The PDK used here is IHP SG13G2 with a modified .lib file: the timing, capacitance and power values were changed, while the .lef, .gds and wire RC files are unchanged. All results below are for the modified .lib, and differ from what the original PDK gives.

==> config.mk <==
export PLATFORM = ihp-sg13g2
export DESIGN_NAME = te_round_sequencer_flat
export DESIGN_NICKNAME = d
export VERILOG_FILES = /design/src/rtl/te_round_sequencer_pkg.sv /design/src/rtl/te_round_sequencer_if.sv /design/src/rtl/te_watchdog.sv /design/src/rtl/te_round_sequencer.sv /design/src/flat_wrapper.sv
export SDC_FILE = /design/constraint.sdc
export NUM_CORES = 1
export LEC_CHECK = 0
export BUFFER_PORTS_ARGS = -buffer_cell sg13g2_buf_2
export CAP_MARGIN = 0
export CORE_UTILIZATION = 50
export DETAILED_ROUTE_END_ITERATION = 8
export GPL_TIMING_DRIVEN = 1
export LIB_FILES = /design/modified/sg13g2_stdcell_typ_1p20V_25C.lib
export PLACE_DENSITY = 0.78
export SLEW_MARGIN = 20
export SYNTH_ARGS = -nofsm -noshare
export SYNTH_HDL_FRONTEND = slang
export SYNTH_SLANG_ARGS = --single-unit
==> constraint.sdc <==
create_clock -name clk -period 3.3 [get_ports clk]
set_input_delay 0.495 -clock clk [delete_from_list [all_inputs] [get_ports clk]]
set_output_delay 0.495 -clock clk [all_outputs]
set_load 0.005 [all_outputs]
==> src/rtl/te_round_sequencer_pkg.sv <==
// te_pkg: shared constants and the FSM state type for the tracking-engine
// round sequencer and its watchdog.
//   TE_LANES       - correlator lanes per batch
//   TE_CHANNELS    - logical channels per round
//   TE_BATCH_W     - width of the batch counter (0..TE_MAX_BATCHES)
//   TE_MAX_BATCHES - batch-count saturation value
//   TE_WD_W        - watchdog counter width
package te_pkg;

  localparam int unsigned TE_LANES       = 4;
  localparam int unsigned TE_CHANNELS    = 32;
  localparam int unsigned TE_BATCH_W     = 4;
  localparam int unsigned TE_MAX_BATCHES = TE_CHANNELS / TE_LANES;
  localparam int unsigned TE_WD_W        = 16;

  typedef enum logic [2:0] {
    S_IDLE,
    S_LATCH,
    S_FIND,
    S_WAIT_FIND,
    S_DISPATCH,
    S_WAIT_CORR,
    S_CLOSE,
    S_DONE
  } te_state_e;

endpackage

==> src/rtl/te_round_sequencer_if.sv <==
// te_round_sequencer_if: handshake bundle between the round sequencer,
// find_channel and the 4-lane correlator.
//   master (sequencer): drives latch_enable_channel, start_find, te_over,
//                       corr_start, corr_lane_en; receives find_channel_done,
//                       channel_remain, physical_channel_en, corr_done.
//   slave  (find_channel + correlator side): the mirror image.
interface te_round_sequencer_if;
  import te_pkg::*;

  logic                   find_channel_done;
  logic [TE_CHANNELS-1:0] channel_remain;
  logic [TE_LANES-1:0]    physical_channel_en;
  logic                   corr_done;

  logic                   latch_enable_channel;
  logic                   start_find;
  logic                   te_over;
  logic                   corr_start;
  logic [TE_LANES-1:0]    corr_lane_en;

  modport master (
    input  find_channel_done, channel_remain, physical_channel_en, corr_done,
    output latch_enable_channel, start_find, te_over, corr_start, corr_lane_en
  );

  modport slave (
    output find_channel_done, channel_remain, physical_channel_en, corr_done,
    input  latch_enable_channel, start_find, te_over, corr_start, corr_lane_en
  );
endinterface

==> src/rtl/te_watchdog.sv <==
// te_watchdog: correlator watchdog.
//   clk, rst - clock, synchronous active-high reset
//   clr      - zero the count (takes priority over en)
//   en       - count one cycle
//   expired  - combinational: en is high and the count has reached
//              CORR_TIMEOUT-1, i.e. this is the CORR_TIMEOUT-th enabled cycle
module te_watchdog import te_pkg::*; #(
  parameter int unsigned CORR_TIMEOUT = 4096
) (
  input  logic clk,
  input  logic rst,
  input  logic clr,
  input  logic en,
  output logic expired
);

  localparam logic [TE_WD_W-1:0] TERM = TE_WD_W'(CORR_TIMEOUT - 1);

  logic [TE_WD_W-1:0] count_q, count_d;

  always_comb begin
    count_d = count_q;
    if (clr)     count_d = '0;
    else if (en) count_d = count_q + 1'b1;
  end

  always_ff @(posedge clk) begin
    if (rst) count_q <= '0;
    else     count_q <= count_d;
  end

  assign expired = en && (count_q == TERM);

endmodule

==> src/rtl/te_round_sequencer.sv <==
// te_round_sequencer: runs one tracking-engine round over 32 channels in
// batches of up to 4 lanes (latch mask, then find / correlate / close).
//   clk, rst       - clock, synchronous active-high reset
//   round_trigger  - pulse: request a round (queued once if busy)
//   sw_abort       - pulse: abort the current round
//   status_clear   - clears overrun and timeout
//   te             - master side of te_round_sequencer_if
//   te_busy        - high outside IDLE
//   round_done     - pulse: round completed or aborted
//   batch_count    - batches dispatched in current/last round
//   overrun        - sticky: trigger dropped while one was already pending
//   timeout        - sticky: correlator watchdog fired
module te_round_sequencer import te_pkg::*; #(
  parameter int unsigned CORR_TIMEOUT = 4096
) (
  input  logic                  clk,
  input  logic                  rst,
  input  logic                  round_trigger,
  input  logic                  sw_abort,
  input  logic                  status_clear,
  te_round_sequencer_if.master  te,
  output logic                  te_busy,
  output logic                  round_done,
  output logic [TE_BATCH_W-1:0] batch_count,
  output logic                  overrun,
  output logic                  timeout
);

  te_state_e             state_q, state_d;
  logic                  pending_q, pending_d;
  logic                  abort_q, abort_d;
  logic                  overrun_q, overrun_d;
  logic                  timeout_q, timeout_d;
  logic                  timeout_set;
  logic [TE_BATCH_W-1:0] batch_q, batch_d;
  logic [TE_LANES-1:0]   lane_q, lane_d;
  logic                  latch_q, find_q, over_q, cstart_q, busy_q, rdone_q;
  logic                  wd_expired;

  te_watchdog #(.CORR_TIMEOUT(CORR_TIMEOUT)) u_watchdog (
    .clk     (clk),
    .rst     (rst),
    .clr     (state_q == S_DISPATCH),
    .en      (state_q == S_WAIT_CORR),
    .expired (wd_expired)
  );

  // Abort goes through CLOSE (te_over, lanes cleared) with abort_q forcing
  // CLOSE straight to DONE. Abort while already in CLOSE or DONE just lets
  // the round finish so te_over/round_done are never emitted twice.
  always_comb begin
    state_d     = state_q;
    abort_d     = abort_q;
    timeout_set = 1'b0;
    if (state_q != S_IDLE && sw_abort) begin
      abort_d = 1'b0;
      case (state_q)
        S_DONE:  state_d = S_IDLE;
        S_CLOSE: state_d = S_DONE;
        default: begin
          state_d = S_CLOSE;
          abort_d = 1'b1;
        end
      endcase
    end else begin
      case (state_q)
        S_IDLE:      if (round_trigger || pending_q) state_d = S_LATCH;
        S_LATCH:     state_d = S_FIND;
        S_FIND:      state_d = S_WAIT_FIND;
        S_WAIT_FIND: if (te.find_channel_done)
                       state_d = (te.physical_channel_en == '0) ? S_DONE : S_DISPATCH;
        S_DISPATCH:  state_d = S_WAIT_CORR;
        S_WAIT_CORR: begin
          if (te.corr_done) begin
            state_d = S_CLOSE;
          end else if (wd_expired) begin
            state_d     = S_CLOSE;
            timeout_set = 1'b1;
          end
        end
        S_CLOSE: begin
          abort_d = 1'b0;
          state_d = (abort_q || te.channel_remain == '0) ? S_DONE : S_FIND;
        end
        S_DONE:      state_d = S_IDLE;
        default:     state_d = S_IDLE;
      endcase
    end
  end

  always_comb begin
    pending_d = pending_q;
    if (state_q == S_IDLE)   pending_d = 1'b0;
    else if (sw_abort)       pending_d = 1'b0;
    else if (round_trigger)  pending_d = 1'b1;

    overrun_d = status_clear ? 1'b0 : (overrun_q | (round_trigger & pending_q));
    timeout_d = status_clear ? 1'b0 : (timeout_q | timeout_set);

    batch_d = batch_q;
    if (state_d == S_LATCH)
      batch_d = '0;
    else if (state_d == S_DISPATCH && batch_q != TE_BATCH_W'(TE_MAX_BATCHES))
      batch_d = batch_q + 1'b1;

    lane_d = lane_q;
    if (state_d == S_DISPATCH)   lane_d = te.physical_channel_en;
    else if (state_d == S_CLOSE) lane_d = '0;
  end

  // Outputs are registered from the next-state decode, so each one is high
  // exactly while state_q holds the matching state.
  always_ff @(posedge clk) begin
    if (rst) begin
      state_q   <= S_IDLE;
      pending_q <= 1'b0;
      abort_q   <= 1'b0;
      overrun_q <= 1'b0;
      timeout_q <= 1'b0;
      batch_q   <= '0;
      lane_q    <= '0;
      latch_q   <= 1'b0;
      find_q    <= 1'b0;
      over_q    <= 1'b0;
      cstart_q  <= 1'b0;
      busy_q    <= 1'b0;
      rdone_q   <= 1'b0;
    end else begin
      state_q   <= state_d;
      pending_q <= pending_d;
      abort_q   <= abort_d;
      overrun_q <= overrun_d;
      timeout_q <= timeout_d;
      batch_q   <= batch_d;
      lane_q    <= lane_d;
      latch_q   <= (state_d == S_LATCH);
      find_q    <= (state_d == S_FIND);
      over_q    <= (state_d == S_CLOSE);
      cstart_q  <= (state_d == S_DISPATCH);
      busy_q    <= (state_d != S_IDLE);
      rdone_q   <= (state_d == S_DONE);
    end
  end

  assign te.latch_enable_channel = latch_q;
  assign te.start_find           = find_q;
  assign te.te_over              = over_q;
  assign te.corr_start           = cstart_q;
  assign te.corr_lane_en         = lane_q;
  assign te_busy                 = busy_q;
  assign round_done              = rdone_q;
  assign batch_count             = batch_q;
  assign overrun                 = overrun_q;
  assign timeout                 = timeout_q;

endmodule

==> src/flat_wrapper.sv <==
// flat-port wrapper written by rule: the top's interface ports become plain ports
module te_round_sequencer_flat import te_pkg::*;
#(
  parameter int unsigned CORR_TIMEOUT = 4096
)
  (clk, rst, round_trigger, sw_abort, status_clear, te_busy, round_done, batch_count, overrun, timeout, te_find_channel_done, te_channel_remain, te_physical_channel_en, te_corr_done, te_latch_enable_channel, te_start_find, te_te_over, te_corr_start, te_corr_lane_en);
  te_round_sequencer_if te_i ();
  input  logic clk;
  input  logic rst;
  input  logic round_trigger;
  input  logic sw_abort;
  input  logic status_clear;
  output logic te_busy;
  output logic round_done;
  output logic [TE_BATCH_W-1:0] batch_count;
  output logic overrun;
  output logic timeout;
  input wire logic [$bits(te_i.find_channel_done)-1:0] te_find_channel_done;
  input wire logic [$bits(te_i.channel_remain)-1:0] te_channel_remain;
  input wire logic [$bits(te_i.physical_channel_en)-1:0] te_physical_channel_en;
  input wire logic [$bits(te_i.corr_done)-1:0] te_corr_done;
  output wire logic [$bits(te_i.latch_enable_channel)-1:0] te_latch_enable_channel;
  output wire logic [$bits(te_i.start_find)-1:0] te_start_find;
  output wire logic [$bits(te_i.te_over)-1:0] te_te_over;
  output wire logic [$bits(te_i.corr_start)-1:0] te_corr_start;
  output wire logic [$bits(te_i.corr_lane_en)-1:0] te_corr_lane_en;
  assign te_i.find_channel_done = te_find_channel_done;
  assign te_i.channel_remain = te_channel_remain;
  assign te_i.physical_channel_en = te_physical_channel_en;
  assign te_i.corr_done = te_corr_done;
  assign te_latch_enable_channel = te_i.latch_enable_channel;
  assign te_start_find = te_i.start_find;
  assign te_te_over = te_i.te_over;
  assign te_corr_start = te_i.corr_start;
  assign te_corr_lane_en = te_i.corr_lane_en;
  te_round_sequencer #(.CORR_TIMEOUT(CORR_TIMEOUT)) u_core (.clk(clk), .rst(rst), .round_trigger(round_trigger), .sw_abort(sw_abort), .status_clear(status_clear), .te(te_i), .te_busy(te_busy), .round_done(round_done), .batch_count(batch_count), .overrun(overrun), .timeout(timeout));
endmodule
==> ihp-sg13g2_excerpts/config.mk <==
# Some lines of ihp-sg13g2/config.mk
# A value set with ?= is a default, which the design's own settings replace.
export DONT_USE_CELLS += \
sg13g2_lgcp_1 \
sg13g2_sighold \
sg13g2_slgcp_1 \
sg13g2_dfrbp_2
export IO_PLACER_V ?= Metal2
export IO_PLACER_H ?= Metal3
export MIN_ROUTING_LAYER    ?= Metal2
export MAX_ROUTING_LAYER    ?= Metal5
==> ihp-sg13g2_excerpts/tech.lef <==
# Some lines of ihp-sg13g2/lef/sg13g2_tech.lef
LAYER Metal1
  TYPE ROUTING ;
  DIRECTION HORIZONTAL ;
  PITCH 0.42 ;
  WIDTH 0.16 ;
END Metal1
LAYER Metal2
  TYPE ROUTING ;
  DIRECTION VERTICAL ;
  PITCH 0.48 ;
  WIDTH 0.20 ;
END Metal2
LAYER Metal3
  TYPE ROUTING ;
  DIRECTION HORIZONTAL ;
  PITCH 0.42 ;
  WIDTH 0.20 ;
END Metal3
LAYER Metal4
  TYPE ROUTING ;
  DIRECTION VERTICAL ;
  PITCH 0.48 ;
  WIDTH 0.20 ;
END Metal4
LAYER Metal5
  TYPE ROUTING ;
  DIRECTION HORIZONTAL ;
  PITCH 0.42 ;
  WIDTH 0.20 ;
END Metal5
# Some lines of ihp-sg13g2/lef/sg13g2_stdcell.lef
SITE CoreSite
  CLASS CORE ;
  SIZE 0.48 BY 3.78 ;
END CoreSite
==> ihp-sg13g2_excerpts/setRC.tcl <==
# Some lines of ihp-sg13g2/setRC.tcl
# Resistance in kohm and capacitance in pF, per um of wire. Final timing uses extracted values instead.
set_layer_rc -layer Metal2 -resistance 2.53519E-03 -capacitance 1.69121E-04
set_layer_rc -layer Metal3 -resistance 1.54329E-03 -capacitance 1.82832E-04
set_layer_rc -layer Metal4 -resistance 6.31424E-04 -capacitance 1.66454E-04
set_layer_rc -layer Metal5 -resistance 6.84051E-04 -capacitance 8.57431E-05
set_wire_rc -signal -resistance 2.07259E-03 -capacitance 1.73072E-04
set_wire_rc -clock -resistance 2.48603E-03 -capacitance 1.44812E-04
==> ihp-sg13g2_excerpts/modified/cells.lib <==
/* modified .lib: these are not the original PDK's values */
/* An excerpt, not the whole library; the values are the modified ones that the flow read. It holds,
   for a selection of cell families, the type with the most total area after synthesis of the first
   run. Some cells of the worst setup path after synthesis of the first run are included. Some of
   that path's arcs have their delay table, with only the index points near the path's slews and
   loads. The other tables are samples, cut to their first index points. Everything else is left
   out. */
/* /design/modified/sg13g2_stdcell_typ_1p20V_25C.lib (modified) */
library (sg13g2_stdcell_typ_1p20V_25C) {
  delay_model : table_lookup;
  capacitive_load_unit (1,pf);
  leakage_power_unit : "1pW";
  time_unit : "1ns";
  voltage_unit : "1V";
  nom_voltage : 1.2;
  power_lut_template (POWER_7x7ds1) {
    variable_1 : input_transition_time;
    variable_2 : total_output_net_capacitance;
  }
  lu_table_template (TIMING_DELAY_7x7ds1) {
    variable_1 : input_net_transition;
    variable_2 : total_output_net_capacitance;
  }
  power_lut_template (passive_POWER_7x1ds1) {
    variable_1 : input_transition_time;
  }
  cell (sg13g2_a21oi_1) {
    area : 9.072;
    cell_leakage_power : 132.793;
    pin (Y) {
      direction : "output";
      function : "!((A1*A2)+B1)";
      max_capacitance : 0.3;
      timing () {
        related_pin : "A2";
        timing_sense : negative_unate;
        timing_type : combinational;
        cell_rise (TIMING_DELAY_7x7ds1) {
          index_1 ("0.0186, 0.0966");
          index_2 ("0.001, 0.0234");
          values ( \
            "0.085715, 0.290864", \
            "0.129674, 0.342634" \
          );
        }
      }
      internal_power () {
        related_pin : "B1";
        rise_power (POWER_7x7ds1) {
          index_1 ("0.0186, 0.0966");
          index_2 ("0.001, 0.0234");
          values ( \
            "0.00185202, 0.00222153", \
            "0.00180293, 0.00201601" \
          );
        }
      }
    }
    pin (A1) {
      direction : "input";
      capacitance : 0.0039181;
    }
    pin (A2) {
      direction : "input";
      capacitance : 0.00396434;
    }
    pin (B1) {
      direction : "input";
      capacitance : 0.00374178;
    }
  }
  cell (sg13g2_and2_1) {
    area : 9.072;
    cell_leakage_power : 225.68;
    pin (X) {
      direction : "output";
      function : "(A*B)";
      max_capacitance : 0.3;
      timing () {
        related_pin : "A";
        timing_sense : positive_unate;
        timing_type : combinational;
        cell_rise (TIMING_DELAY_7x7ds1) {
          index_1 ("0.0186, 0.0966, 0.174");
          index_2 ("0.001, 0.0234, 0.039");
          values ( \
            "0.0682864, 0.139134, 0.184149", \
            "0.101442, 0.173292, 0.218228", \
            "0.123199, 0.195901, 0.241069" \
          );
        }
      }
    }
    pin (A) {
      direction : "input";
      capacitance : 0.00335618;
    }
    pin (B) {
      direction : "input";
      capacitance : 0.00334768;
    }
  }
  cell (sg13g2_buf_8) {
    area : 23.5872;
    cell_leakage_power : 865.863;
    pin (X) {
      direction : "output";
      function : "A";
      max_capacitance : 2.4;
      timing () {
        related_pin : "A";
        timing_sense : positive_unate;
        timing_type : combinational;
        cell_rise (TIMING_DELAY_7x7ds1) {
          index_1 ("0.0186, 0.0966");
          index_2 ("0.001, 0.1872");
          values ( \
            "0.0832469, 0.191779", \
            "0.139581, 0.249866" \
          );
        }
      }
    }
    pin (A) {
      direction : "input";
      capacitance : 0.0106216;
    }
  }
  cell (sg13g2_dfrbpq_1) {
    area : 48.9888;
    cell_leakage_power : 745.353;
    pin (Q) {
      direction : "output";
      function : "IQ";
      max_capacitance : 0.3;
      timing () {
        related_pin : "CLK";
        timing_sense : non_unate;
        timing_type : rising_edge;
        cell_rise (TIMING_DELAY_7x7ds1) {
          index_1 ("0.0186, 0.0966, 0.174");
          index_2 ("0.001, 0.0234");
          values ( \
            "0.173506, 0.245927", \
            "0.21521, 0.288269", \
            "0.243703, 0.316628" \
          );
        }
      }
    }
    pin (CLK) {
      direction : "input";
      capacitance : 0.00274198;
      internal_power () {
        rise_power (passive_POWER_7x1ds1) {
          index_1 ("0.0186, 0.0966, 0.174");
          values ( \
            "0.00938978, 0.00906142, 0.00908386" \
          );
        }
      }
    }
    pin (D) {
      direction : "input";
      capacitance : 0.00140542;
    }
    pin (RESET_B) {
      direction : "input";
      capacitance : 0.00503579;
    }
    ff (IQ,IQN) {
      clear : "RESET_B'";
      clocked_on : "CLK";
      next_state : "D";
    }
  }
  cell (sg13g2_inv_1) {
    area : 5.4432;
    cell_leakage_power : 87.5744;
    pin (Y) {
      direction : "output";
      function : "!(A)";
      max_capacitance : 0.3;
      timing () {
        related_pin : "A";
        timing_sense : negative_unate;
        timing_type : combinational;
        cell_rise (TIMING_DELAY_7x7ds1) {
          index_1 ("0.0186, 0.0966, 0.174");
          index_2 ("0.001, 0.0234, 0.039");
          values ( \
            "0.0292019, 0.120554, 0.181955", \
            "0.0565634, 0.180878, 0.244726", \
            "0.0702322, 0.228663, 0.299957" \
          );
        }
      }
    }
    pin (A) {
      direction : "input";
      capacitance : 0.00312552;
    }
  }
  cell (sg13g2_mux2_1) {
    area : 18.144;
    cell_leakage_power : 389.216;
    pin (X) {
      direction : "output";
      function : "(!S*A0)+(S*A1)";
      max_capacitance : 0.3;
      timing () {
        related_pin : "A0";
        timing_sense : positive_unate;
        timing_type : combinational;
        cell_rise (TIMING_DELAY_7x7ds1) {
          index_1 ("0.0186, 0.0966, 0.174");
          index_2 ("0.001, 0.0234");
          values ( \
            "0.0847611, 0.160528", \
            "0.122863, 0.198986", \
            "0.14879, 0.225872" \
          );
        }
      }
    }
    pin (A0) {
      direction : "input";
      capacitance : 0.00258591;
    }
    pin (A1) {
      direction : "input";
      capacitance : 0.00268269;
    }
    pin (S) {
      direction : "input";
      capacitance : 0.00469679;
    }
  }
  cell (sg13g2_nand2_1) {
    area : 7.2576;
    cell_leakage_power : 98.3072;
    pin (Y) {
      direction : "output";
      function : "!(A*B)";
      max_capacitance : 0.3;
    }
    pin (A) {
      direction : "input";
      capacitance : 0.00334768;
    }
    pin (B) {
      direction : "input";
      capacitance : 0.00345462;
    }
  }
  cell (sg13g2_nand4_1) {
    area : 10.8864;
    pin (Y) {
      direction : "output";
      function : "!(A*B*C*D)";
      max_capacitance : 0.3;
      timing () {
        related_pin : "B";
        timing_sense : negative_unate;
        timing_type : combinational;
        cell_fall (TIMING_DELAY_7x7ds1) {
          index_1 ("0.0966, 0.174, 0.3294");
          index_2 ("0.001, 0.0234");
          values ( \
            "0.133033, 0.385278", \
            "0.158284, 0.426885", \
            "0.19477, 0.502554" \
          );
        }
      }
    }
    pin (A) {
      direction : "input";
      capacitance : 0.00333039;
    }
    pin (B) {
      direction : "input";
      capacitance : 0.00349199;
    }
    pin (C) {
      direction : "input";
      capacitance : 0.00351372;
    }
    pin (D) {
      direction : "input";
      capacitance : 0.00347923;
    }
  }
  cell (sg13g2_nor2_1) {
    area : 7.2576;
    cell_leakage_power : 150.092;
    pin (Y) {
      direction : "output";
      function : "!(A+B)";
      max_capacitance : 0.3;
      internal_power () {
        related_pin : "B";
        rise_power (POWER_7x7ds1) {
          index_1 ("0.0186, 0.0966, 0.174");
          index_2 ("0.001, 0.0234");
          values ( \
            "0.00182498, 0.00216632", \
            "0.00175682, 0.00195938", \
            "0.00188272, 0.00194131" \
          );
        }
      }
    }
    pin (A) {
      direction : "input";
      capacitance : 0.00264539;
    }
    pin (B) {
      direction : "input";
      capacitance : 0.00253958;
    }
  }
  cell (sg13g2_nor4_2) {
    area : 21.7728;
    pin (Y) {
      direction : "output";
      function : "!(A+B+C+D)";
      max_capacitance : 0.6;
      timing () {
        related_pin : "D";
        timing_sense : negative_unate;
        timing_type : combinational;
        cell_rise (TIMING_DELAY_7x7ds1) {
          index_1 ("0.174, 0.3294, 0.6408");
          index_2 ("0.001, 0.0468");
          values ( \
            "0.158703, 0.597111", \
            "0.196702, 0.684593", \
            "0.252474, 0.841001" \
          );
        }
      }
    }
    pin (A) {
      direction : "input";
      capacitance : 0.00501023;
    }
    pin (B) {
      direction : "input";
      capacitance : 0.00497393;
    }
    pin (C) {
      direction : "input";
      capacitance : 0.00493469;
    }
    pin (D) {
      direction : "input";
      capacitance : 0.00481455;
    }
  }
  cell (sg13g2_o21ai_1) {
    area : 9.072;
    cell_leakage_power : 168.431;
    pin (Y) {
      direction : "output";
      function : "!((A1+A2)*B1)";
      max_capacitance : 0.3;
      timing () {
        related_pin : "A1";
        timing_sense : negative_unate;
        timing_type : combinational;
        cell_rise (TIMING_DELAY_7x7ds1) {
          index_1 ("0.0186, 0.0966");
          index_2 ("0.001, 0.0234");
          values ( \
            "0.104941, 0.351094", \
            "0.149697, 0.40197" \
          );
        }
      }
    }
    pin (A1) {
      direction : "input";
      capacitance : 0.00323669;
    }
    pin (A2) {
      direction : "input";
      capacitance : 0.00320698;
    }
    pin (B1) {
      direction : "input";
      capacitance : 0.00308124;
    }
  }
  cell (sg13g2_or3_1) {
    area : 12.7008;
    cell_leakage_power : 224.338;
    pin (X) {
      direction : "output";
      function : "(A+B+C)";
      max_capacitance : 0.3;
      timing () {
        related_pin : "B";
        timing_sense : positive_unate;
        timing_type : combinational;
        cell_fall (TIMING_DELAY_7x7ds1) {
          index_1 ("0.0186, 0.0966, 0.174");
          index_2 ("0.001, 0.0234, 0.039");
          values ( \
            "0.166539, 0.264022, 0.313213", \
            "0.203154, 0.300985, 0.350706", \
            "0.23032, 0.330208, 0.380257" \
          );
        }
      }
    }
    pin (A) {
      direction : "input";
      capacitance : 0.00321685;
    }
    pin (B) {
      direction : "input";
      capacitance : 0.00313426;
    }
    pin (C) {
      direction : "input";
      capacitance : 0.00297982;
    }
  }
  cell (sg13g2_tiehi) {
    area : 7.2576;
    cell_leakage_power : 112.648;
    pin (L_HI) {
      direction : "output";
      function : "1";
    }
  }
  cell (sg13g2_xnor2_1) {
    area : 14.5152;
    cell_leakage_power : 303.837;
    pin (Y) {
      direction : "output";
      function : "!(A^B)";
      max_capacitance : 0.3;
      timing () {
        related_pin : "A";
        timing_sense : non_unate;
        timing_type : combinational;
        cell_rise (TIMING_DELAY_7x7ds1) {
          index_1 ("0.0186, 0.0966");
          index_2 ("0.001, 0.0234");
          values ( \
            "0.0745227, 0.255389", \
            "0.112255, 0.299459" \
          );
        }
      }
    }
    pin (A) {
      direction : "input";
      capacitance : 0.00668993;
    }
    pin (B) {
      direction : "input";
      capacitance : 0.00605509;
    }
  }
}
# results with the modified .lib
Word-level counts from Yosys, hierarchy flattened --
Cells that the tools add are included.
Cells by class: muxes and demuxes 18, bitwise logic cells 3, eq/ne operators 14, reduce and logical (&&, ||, !) cells 17, add/subtract/negate cells 2
Operators with widths (number):
- logical NOT 32 bit | 1
- case mux 3 bit (8 select lines) | 1
- == test 3 bit (second input constant) | 7
- 2-to-1 mux 3 bit | 6
- adder 16 x 1 -> 16 bit (second input constant) | 1
- == test 16 x 12 -> 1 bit (second input constant) | 1
- == test 3 x 2 -> 1 bit (second input constant) | 3
- 2-to-1 mux 4 bit | 2
- OR reduction 2 bit | 4
- 2-to-1 mux 1 bit | 7
- == test 3 x 1 -> 1 bit (second input constant) | 2
- case mux 3 bit (2 select lines) | 1
- nonzero test 3 bit | 2
- adder 4 x 1 -> 4 bit (second input constant) | 1
- logical NOT 4 bit | 1
- inequality test 4 bit (second input constant) | 1
- nonzero test 2 bit | 2
- logical AND 1 bit | 3
- logical NOT 3 bit | 1
- OR reduction 3 bit | 1
- logical OR 1 bit | 2
- 2-to-1 mux 2 bit | 1
- bitwise OR 1 bit | 2
- bitwise AND 1 bit | 1
Word-level totals: flip-flop bits (word level) 37, logic and storage cells 68, output and inout bits 16

Logic depth before layout (Yosys ltp) --
Gate-level depths: netlist of the first run.
word-level depth 9, mapped depth 9, gate-level depth less buffers 7

Cells and area by module --
Synthesis of the first run repeated with hierarchy kept, for this count alone.
Unflattened totals: cells, all modules 240, area, all modules 3977.0 um2
Modules (own cells, without submodules):
- te_round_sequencer | area each 2298.7 um2, times used 1, cells each 145
- te_watchdog | area each 1678.3 um2, times used 1, cells each 95

Worst setup path before layout of the first run --
Ideal clock, no wire load.
path kind flip-flop to flip-flop, start point reg u_core.state_q[0], end point reg u_core.batch_q[2] (netlist: u_core.batch_count[2]), stages on the path, launching flop included 10, arrival time 2.068 ns, path slack 1.073 ns, buffers on the path 2, cell sequence dfrbpq_1 > buf_8 > nand3b_1 > nor4_2 > nand4_1 > a221oi_1 > nand4_1 > buf_4 > or3_1 > a21oi_1
On the way: word-level cells in the longest chain between the ends 8, elaborated cells on any way between the ends 22, classes of those cells eq/ne (9); mux (7); reduce/logical (6)
RTL lines:
- from (decl) | line te_round_sequencer.sv:29 | te_state_e state_q, state_d;
- from (signal assigned) | line te_round_sequencer.sv:129 | state_q <= state_d;
- == test 3 bit | line te_round_sequencer.sv:44, te_round_sequencer.sv:66
- logical AND 1 bit | line te_watchdog.sv:32 | assign expired = en && (count_q == TERM);
- 2-to-1 mux 3 bit | line te_round_sequencer.sv:76 | end else if (wd_expired) begin
- 2-to-1 mux 3 bit | line te_round_sequencer.sv:74 | if (te.corr_done) begin
- case mux 3 bit (8 select lines) | line te_round_sequencer.sv:66 | case (state_q)
- 2-to-1 mux 3 bit (*) | line te_round_sequencer.sv:55 | if (state_q != S_IDLE && sw_abort) begin
- == test 3 x 1 -> 1 bit or == test 3 bit (tied branches) | line te_round_sequencer.sv:101, te_round_sequencer.sv:103
- OR reduction 2 bit (no source line) or logical AND 1 bit (tied branches)
- to (signal assigned) | line te_round_sequencer.sv:134 | batch_q <= batch_d;
- to (decl) | line te_round_sequencer.sv:35 | logic [TE_BATCH_W-1:0] batch_q, batch_d;
Mark *: on every way between the ends. The rest lies on a longest branch, timed or not. A chain may end at the register's enable or synchronous reset.

Worst setup path after layout of the first run --
start point reg u_core.state_q[1], end point reg u_core.batch_q[2] (netlist: u_core.batch_count[2])
Same word-level chain as after synthesis.

Cells and area after synthesis of the first run, for the excerpt's cell types --
Cells by type:
- dfrbpq_1 | number 37, area 1812.6 um2
- nor2_1 | number 28, area 203.2 um2
- a21oi_1 | number 15, area 136.1 um2
- o21ai_1 | number 14, area 127.0 um2
- xnor2_1 | number 8, area 116.1 um2
- nand2_1 | number 14, area 101.6 um2
- nand4_1 | number 8, area 87.1 um2
- and2_1 | number 8, area 72.6 um2
- mux2_1 | number 4, area 72.6 um2
- inv_1 | number 13, area 70.8 um2
- or3_1 | number 5, area 63.5 um2
- buf_8 | number 1, area 23.6 um2
- nor4_2 | number 1, area 21.8 um2
- tiehi | number 1, area 7.3 um2
- other types (17) | number 66, area 707.6 um2
- total | number 223, area 3623.3 um2

Worst setup path after synthesis of the first run, arc by arc --
Ideal clock, no wire load.
Launch: path kind flip-flop to flip-flop, clock arrival at the launching flip-flop 0.0000 ns
Arcs:
- dfrbpq_1 | timing arc CLK to Q, edge in and out rise to rise, input transition 0.0000 ns, output load 0.0176 pF, arc delay 0.2173 ns
- buf_8 | timing arc A to X, edge in and out rise to rise, input transition 0.0900 ns, output load 0.0303 pF, arc delay 0.1521 ns
- nand3b_1 | timing arc C to Y, edge in and out rise to fall, input transition 0.0471 ns, output load 0.0174 pF, arc delay 0.2334 ns
- nor4_2 | timing arc D to Y, edge in and out fall to rise, input transition 0.2305 ns, output load 0.0065 pF, arc delay 0.2271 ns
- nand4_1 | timing arc A to Y, edge in and out rise to fall, input transition 0.2155 ns, output load 0.0038 pF, arc delay 0.1855 ns
- a221oi_1 | timing arc B2 to Y, edge in and out fall to rise, input transition 0.1508 ns, output load 0.0070 pF, arc delay 0.3218 ns
- nand4_1 | timing arc B to Y, edge in and out rise to fall, input transition 0.2556 ns, output load 0.0044 pF, arc delay 0.2213 ns
- buf_4 | timing arc A to X, edge in and out fall to fall, input transition 0.1573 ns, output load 0.0264 pF, arc delay 0.2049 ns
- or3_1 | timing arc B to X, edge in and out fall to fall, input transition 0.0592 ns, output load 0.0039 pF, arc delay 0.1983 ns
- a21oi_1 | timing arc A2 to Y, edge in and out fall to rise, input transition 0.0486 ns, output load 0.0014 pF, arc delay 0.1063 ns
At the end point: arrival time 2.0680 ns, required time 3.1413 ns, path slack 1.0733 ns

# results with the modified .lib
==> results of run 1 <==
## stage by stage
| step | hold slack [ns] | cells | setup slack [ns] |
|---|---|---|---|
| final | 0.3067 | 331 | 0.6627 |
| after global routing | 0.2777 | 331 | 0.4059 |
| after CTS | 0.3013 | 331 | 0.7023 |
| after detailed placement | 0.3669 | 319 | 0.6138 |
| after global placement | 0.3634 | 319 | 0.7175 |
| after floorplan | 0.3458 | 259 | 1.073 |
## cells in the mapped netlist
| cell type | count | share of area |
|---|---|---|
| mux2_1 | 4 | 0.020 |
| o21ai_1 | 14 | 0.035 |
| a21oi_1 | 15 | 0.038 |
| buf_4 | 1 | 0.0040 |
| and4_1 | 2 | 0.0080 |
| tiehi | 1 | 0.0020 |
| buf_8 | 1 | 0.0065 |
| xor2_1 | 6 | 0.024 |
| nand2b_1 | 2 | 0.0050 |
| and3_1 | 5 | 0.018 |
| or4_1 | 1 | 0.0040 |
| nand3b_1 | 1 | 0.0035 |
| nor3_1 | 14 | 0.035 |
| nand3_1 | 4 | 0.010 |
| nand4_1 | 8 | 0.024 |
| a221oi_1 | 2 | 0.0080 |
| nor4_1 | 10 | 0.030 |
| a22oi_1 | 1 | 0.0030 |
| or3_1 | 5 | 0.018 |
| nor4_2 | 1 | 0.0060 |
| buf_1 | 3 | 0.0060 |
| buf_2 | 1 | 0.0025 |
| nor2_1 | 28 | 0.056 |
| a21o_1 | 2 | 0.0070 |
| or2_1 | 1 | 0.0025 |
| nand2_1 | 14 | 0.028 |
| dfrbpq_1 | 37 | 0.50 |
| inv_1 | 13 | 0.020 |
| xnor2_1 | 8 | 0.032 |
| and2_1 | 8 | 0.020 |
| nor2b_1 | 10 | 0.025 |
## final timing paths
kind / endpoint / slack [ns] / cells past startpoint
max: u_core.batch_count[2]$_SDFFE_PP0P_ / 0.66 / 9
min: u_core.overrun$_SDFF_PP0_ / 0.31 / 2
max reg2reg: u_core.batch_count[2]$_SDFFE_PP0P_ / 0.66 / 9
min reg2reg: u_core.overrun$_SDFF_PP0_ / 0.38 / 2
## layer usage
metal / global-route usage / vias up / routed length (um)
Metal3: 0.1141 / 29 / 3227
Metal1: - / 986 / -
Metal4: 0 / 4 / 94
Metal5: 0 / - / 14
Metal2: 0.1646 / 801 / 3521
## power by group through the flow
stage	clock, mW	sequential, mW	combinational (mW)
detailed placement	0	0.594	0.239
global route	0.231	0.588	0.269
CTS	0.211	0.585	0.241
finish	0.206	0.586	0.241
floorplan	0	0.588	0.176
global placement	0	0.594	0.237
## area by class of cell
class                      count  area [sq um]  area share
tie                           37         268.5     0.05899
inverter                      13         70.76     0.01554
multi-input combinational    166          1664      0.3655
sequential                    37          1813      0.3982
timing repair buffer          66         584.2      0.1283
clock buffer                  12         152.4     0.03348
## logic make-up after synthesis
logic type	synth area share
AOI/OAI and AO/OA	0.09063
xor gates and xnor gates	0.05608
buffers and inverters	0.03856
DFF	0.5003
muxes	0.02003
other	0.002003
and+or+nand+nor	0.2924
## sequential cells by signal, indices dropped and copies added (netlist names)
name and count:
u_core.timeout 1, u_core.round_done 1, u_core.te_busy 1, u_core.pending_q 1
u_core.te.corr_lane_en 4, u_core.overrun 1, u_core.te.start_find 1, u_core.state_q 3
u_core.te.te_over 1, u_core.batch_count 4, u_core.te.corr_start 1, u_core.te.latch_enable_channel 1
u_core.abort_q 1, u_core.u_watchdog.count_q 16
==> reports/qor.log, run 1 <==
INFO  worst_setup_path startpoint_type=register
INFO  outcome        outcome=completed
INFO  power          p_total=1.032mW
INFO  place          portBuffers=58
INFO  final_layout   fillCellCount=373
INFO  clock_network  clk-insertion-delay-late=0.37ns
INFO  floorplan      design.die.area=14430squm
INFO  floorplan      start_util=0.5158
INFO  worst_setup_path critical-path-slowest-cell=nor4_1
INFO  power          p_int=0.7693mW
INFO  clock_network  cts.root.buffer_cell=buf_4
INFO  clock_network  postCtsResizedCells=0
INFO  power          comb_power_share=0.234
INFO  logic_synthesis postSynthAreaPerCell=16.25squm
INFO  logic_synthesis synthesis.yosys.warnings=1
INFO  final_layout   fraction_of_layout_instances_using_a_drive_strength_above_1=0.2054
INFO  global_route   grt_first_pass_wirelength=10.89mm
INFO  global_route   grt_remaining_overflow=0
INFO  worst_setup_path worstPathRequired=3.51ns
INFO  route          num_vias=1820
INFO  route          detail-route-antenna-nets=0
INFO  floorplan      floorplan.core_area=7025squm
INFO  logic_synthesis mappedNetlistArea=3623squm
INFO  final_layout   finish.utilization=0.6480
INFO  timing         max-slew-margin-rel=0.7844
INFO  timing         max_clock_freq=379.2MHz
INFO  final_layout   finalNetCount=373
INFO  floorplan      tap_cells=0
INFO  worst_setup_path timing.critical_path.max_delay_family=simple AND/OR/NAND/NOR gates
INFO  floorplan      num_io_pins=59
INFO  final_layout   commonest_cells_after_routing_fill_and_taps_aside=buf_2, dfrbpq_1, tiehi, nor2_1, a21oi_1
INFO  hold_path      min-delay-start=status_clear
INFO  clock_network  worst_setup_hold_path_clk_slew=0.06ns
INFO  place          post_dp_cell_area=4400squm
INFO  final_layout   finalInstanceArea=4552squm
INFO  route          detailedRoute.firstPassIterationCount=4
INFO  worst_setup_path timing.critical_path.cells=buf_1 -> nand2b_1 -> nor4_1 -> nand4_1 -> and4_1 -> nand4_1 -> buf_1 -> o21ai_1 -> a21oi_1
INFO  floorplan      die_width=120.1um
INFO  clock_network  ctsHtreeMaxLevel=3
INFO  route          post-route-drc-count=0
INFO  timing         grt_setup_unrepaired=no
INFO  final_layout   areaGrowthSynthToFinish=25.64%
INFO  hold_path      min-delay-path-class=in -> reg
INFO  clock_network  tritoncts.num_buffers=9
INFO  worst_setup_path crit_path_max_incr_delay=0.52ns
INFO  worst_setup_path worst-path-max-fanout=8
INFO  global_route   gr-usage-all-layers=0.06826
INFO  flow_run       max-cap-violations=0
INFO  power          power_leakage=304.8nW
INFO  final_layout   layout_commonest_cell=buf_2
INFO  power          p_sw_frac=0.2545
INFO  worst_setup_path crit_start=u_core.state_q[1]$_SDFF_PP0_
INFO  logic_synthesis yosys.cell_types.count=31
INFO  clock_network  cts_tree=done
INFO  worst_setup_path worstSetupPathType=reg -> reg
INFO  route          routed_vias_inst=5.498
INFO  final_layout   antenna_cells=0
INFO  timing         skew=0.007314ns
INFO  power          p_per_cell_area=226.8nW/um^2
INFO  worst_setup_path cp.arrival=2.84ns
INFO  logic_synthesis synth_sequential_area_ratio=0.5003
INFO  timing         tightestPinTransition=0.5406ns
INFO  worst_setup_path r2r-start=u_core.state_q[1]$_SDFF_PP0_
INFO  logic_synthesis syn_inst=223
INFO  route          detail_route.wl_per_cell=20.72um
INFO  global_route   vias_in_the_first_global_route=1849
INFO  floorplan      floorplan.die.height=120.1um
INFO  timing         setup_viol_count_final=0
INFO  floorplan      placement_rows=22
INFO  power          p_seq_frac=0.567
INFO  route          detail_route.wirelength=6.858mm
INFO  power          power.share.clock=0.199
INFO  timing         layout_min_cycle_time=2.637ns
INFO  clock_network  post_cts_setup_inserts=0
INFO  clock_network  cts-root-to-sink-buffers=2
INFO  global_route   grt_start_max_net_pins=9
INFO  timing         timing.final.hold_violations=0
INFO  route          initial_detailed_routing_violation_count=101
INFO  power          power.switching=0.2628mW
INFO  clock_network  clock_sink_count=37
INFO  clock_network  post_cts_hold_buffer_count=0
INFO  worst_setup_path worst_setup_path_end_kind=register
INFO  timing         final.setup.tns=0ns
INFO  place          final_weighted_congestion_in_routability_driven_placement=0.5873
INFO  place          final_hpwl_from_detailed_placement=5.568mm
INFO  worst_setup_path critical_path_buf_inv_count=2
INFO  power          irDropWorstVdd=3.089mV
INFO  timing         slew_violations=0
INFO  global_route   number_of_antenna_violations_at_the_first_check_in_global_routing=0
INFO  logic_synthesis synth_seq_cells=37
INFO  timing         finalCritPeriodShare=0.7992
INFO  timing         number_of_max_fanout_violations_in_the_final_report=0
No activity file was read; power rests on OpenSTA's default activity.
==> run 2, diff against run 1 <==
CORE_UTILIZATION = 48   (was 50)
clock period = 2.2 ns   (was 3.3 ns; I/O delays follow)
# results with the modified .lib
==> run 2 against run 1 <==
Net effect:
- the run now ends with setup timing unresolved
- clock power grew 48%
- flip-flop and latch count unchanged
- global-route usage up 0.62 points
- register-to-register slack worse by 0.74 ns
- core utilization up 4.5 points
- die area up 3.0%
- highest routed layer is now Metal4
==> reports/qor.log, run 2 (same netlist as run 1, synthesis figures left out) <==
INFO  place          final_hpwl_from_detailed_placement=6.012mm [+8.0%]
INFO  power          p_per_cell_area=333.0nW/um^2 [+47%]
INFO  worst_setup_path worstPathRequired=2.41ns [-1.10 ns]
INFO  power          power_leakage=273.5nW [-10%]
INFO  place          final_weighted_congestion_in_routability_driven_placement=0.6067 [+3.3%]
INFO  final_layout   largest_register_ffs=16 [unchanged]
INFO  final_layout   finalNetCount=420 [+13%]
INFO  global_route   gr-usage-all-layers=0.07444 [+0.006180]
INFO  worst_setup_path crit_start=u_core.state_q[1]$_SDFF_PP0_
INFO  floorplan      tap_cells=0 [unchanged]
INFO  place          pre_cts_ws=-0.1514ns [-0.7653 ns]
INFO  final_layout   areaGrowthSynthToFinish=37.51%
INFO  hold_path      min-delay-path-class=in -> reg
INFO  route          post-route-drc-count=0 [unchanged]
INFO  power          p_total=1.659mW [+61%]
INFO  clock_network  cts-root-to-sink-buffers=2 [unchanged]
INFO  floorplan      placement_rows=22 [unchanged]
INFO  clock_network  tritoncts.num_buffers=9 [unchanged]
INFO  route          detailedRoute.firstPassIterationCount=4 [unchanged]
INFO  flow_run       max-cap-violations=0 [unchanged]
INFO  power          comb_power_share=0.292 [+0.058]
INFO  outcome        violations=setup timing
INFO  hold_path      min-delay-start=status_clear
INFO  final_layout   antenna_cells=0 [unchanged]
INFO  final_layout   commonest_cells_after_routing_fill_and_taps_aside=buf_2, buf_1, tiehi, dfrbpq_1, nor2_1
INFO  route          detail-route-antenna-nets=0 [unchanged]
INFO  timing         max_clock_freq=439.8MHz [+16%]
INFO  clock_network  ctsHtreeMaxLevel=3 [unchanged]
INFO  route          num_vias=1921 [+5.5%]
INFO  worst_setup_path startpoint_type=register
INFO  worst_setup_path worst-path-max-fanout=8 [unchanged]
INFO  place          portBuffers=58 [unchanged]
INFO  route          detail_route.wl_per_cell=19.83um [-4.3%]
INFO  worst_setup_path cp.arrival=2.48ns [-0.36 ns]
INFO  global_route   number_of_antenna_violations_at_the_first_check_in_global_routing=0 [unchanged]
INFO  clock_network  clk-insertion-delay-late=0.37ns [about the same]
INFO  timing         post-route-worst-setup-slack=-0.07354ns [-0.7362 ns]
INFO  floorplan      start_util=0.5043 [-0.01146]
INFO  final_layout   fraction_of_layout_instances_using_a_drive_strength_above_1=0.2222 [+0.01678]
INFO  power          p_sw_frac=0.2599 [+0.005360]
INFO  power          irDropWorstVdd=3.137mV [+1.5%]
INFO  global_route   grt_start_max_net_pins=9 [unchanged]
INFO  final_layout   fillCellCount=387 [+3.8%]
INFO  timing         layout_min_cycle_time=2.274ns [-0.3638 ns]
INFO  timing         setup_viol_count_final=4 [+4]
INFO  floorplan      num_io_pins=59 [unchanged]
INFO  worst_setup_path r2r-start=u_core.state_q[1]$_SDFF_PP0_
INFO  timing         skew=0.006098ns [-0.001216 ns]
INFO  place          placed_cells=364 [+14%]
INFO  clock_network  cts.root.buffer_cell=buf_4
INFO  power          power.share.clock=0.184 [-0.015]
INFO  floorplan      design.die.area=14860squm [+3.0%]
INFO  global_route   grt_remaining_overflow=0 [unchanged]
INFO  route          initial_detailed_routing_violation_count=69 [-32%]
INFO  global_route   vias_in_the_first_global_route=2072 [+12%]
INFO  final_layout   layoutNonFillerInstCount=378 [+14%]
INFO  timing         finalCritPeriodShare=1.033 [+0.2342]
INFO  global_route   grt_first_pass_wirelength=12.09mm [+11%]
INFO  floorplan      floorplan.core_area=7185squm [+2.3%]
INFO  worst_setup_path worstSetupPathType=reg -> reg
INFO  clock_network  cts_tree=done
INFO  worst_setup_path worst_setup_path_end_kind=register
INFO  floorplan      die_width=121.9um [+1.5%]
INFO  power          power.switching=0.4312mW [+64%]
INFO  outcome        outcome=finished, violations left
INFO  power          p_seq_frac=0.524 [-0.043]
INFO  route          routed_vias_inst=5.082 [-7.6%]
INFO  clock_network  clock_sink_count=37 [unchanged]
INFO  timing         timing.final.hold_violations=0 [unchanged]
INFO  power          p_int=1.228mW [+60%]
INFO  timing         number_of_max_fanout_violations_in_the_final_report=0 [unchanged]
INFO  final_layout   layout_commonest_cell=buf_2
INFO  timing         max-slew-margin-rel=0.8393 [+0.05486]
INFO  clock_network  post_cts_hold_buffer_count=0 [unchanged]
INFO  clock_network  worst_setup_hold_path_clk_slew=0.06ns [about the same]
INFO  floorplan      floorplan.die.height=121.9um [+1.5%]
INFO  timing         grt_setup_unrepaired=yes
INFO  timing         tightestPinTransition=0.4030ns [-0.1375 ns]
INFO  final_layout   max_flop_register=u_core.u_watchdog.count_q
INFO  route          detail_route.wirelength=7.497mm [+9.3%]
INFO  timing         slew_violations=0 [unchanged]
==> run 2: changes by cell type in the layout (fill, tap and decap cells not counted), moves of 2 or more <==
cell / before / now
buf_1: 11 / 51
buf_8: 0 / 2
nand2_2: 0 / 2
and2_2: 0 / 3
buf_4: 9 / 11
buf_2: 58 / 61
and2_1: 8 / 5
nand2_1: 14 / 12
==> run 2: layout make-up <==
| class | count | area, sq um | area share |
|---|---|---|---|
| clock buffers | 12 | 152.4 | 0.03059 |
| repair buffers | 113 | 978.0 | 0.1963 |
| multi-input cells | 166 | 1698 | 0.3409 |
| tie cells | 37 | 268.5 | 0.05390 |
| flip-flops and latches | 37 | 1814 | 0.3642 |
| inverters | 13 | 70.76 | 0.01420 |
==> run 2: through the flow <==
stage | setup TNS [ns] | cell area [sq um] | hold WS [ns] | util
after floorplan | 0 | 3885 | 0.3458 | -
after global placement | -0.2524 | 4756 | 0.3600 | 0.6619
after detailed placement | -0.5602 | 4756 | 0.3663 | 0.6619
after CTS | -0.1485 | 4971 | 0.1276 | 0.6919
after global routing | -1.228 | 4982 | 0.1111 | 0.6934
final | -0.1999 | 4982 | 0.1413 | 0.6934
==> run 2: worst paths after layout <==
path / end / slack, ns / depth (start not counted)
hold / removal: u_core.timeout$_SDFF_PP0_ / 0.14 / 2
setup reg to reg: u_core.batch_count[2]$_SDFFE_PP0P_ / -0.07 / 9
hold reg to reg: u_core.timeout$_SDFF_PP0_ / 0.38 / 2
setup / recovery: u_core.batch_count[2]$_SDFFE_PP0P_ / -0.07 / 9
==> run 2: power groups by stage <==
stage / clock network (mW) / registers (mW) / logic [mW]
final: 0.305 / 0.870 / 0.485
after global routing: 0.344 / 0.873 / 0.539
after CTS: 0.315 / 0.868 / 0.475
after detailed placement: 0 / 0.879 / 0.454
after global placement: 0 / 0.878 / 0.446
after floorplan: 0 / 0.882 / 0.264
==> run 2: metal layers <==
layer | global-route usage | up-vias | wire length, um
Metal1 | - | 1081 | -
Metal2 | 0.1756 | 812 | 3818
Metal3 | 0.1244 | 28 | 3471
Metal4 | 0.003859 | 0 | 207
Metal5 | 0 | - | 0
==> run 2: what timing repair did <==
action,in CTS,in global routing
endpoints found under the setup margin,7,17
pin swaps,7,6
gates resized for setup,3,10
setup buffers,6,1
==> run 2: critical path, cell delays in order (launching register included) <==
cell and delay (ns):
dfrbpq_1 0.22, buf_4 0.18, or3_1 0.15, a21oi_1 0.18, nor2b_1 0.20, a221oi_1 0.32
nand4_1 0.30, buf_4 0.24, o21ai_1 0.17, a21oi_1 0.15
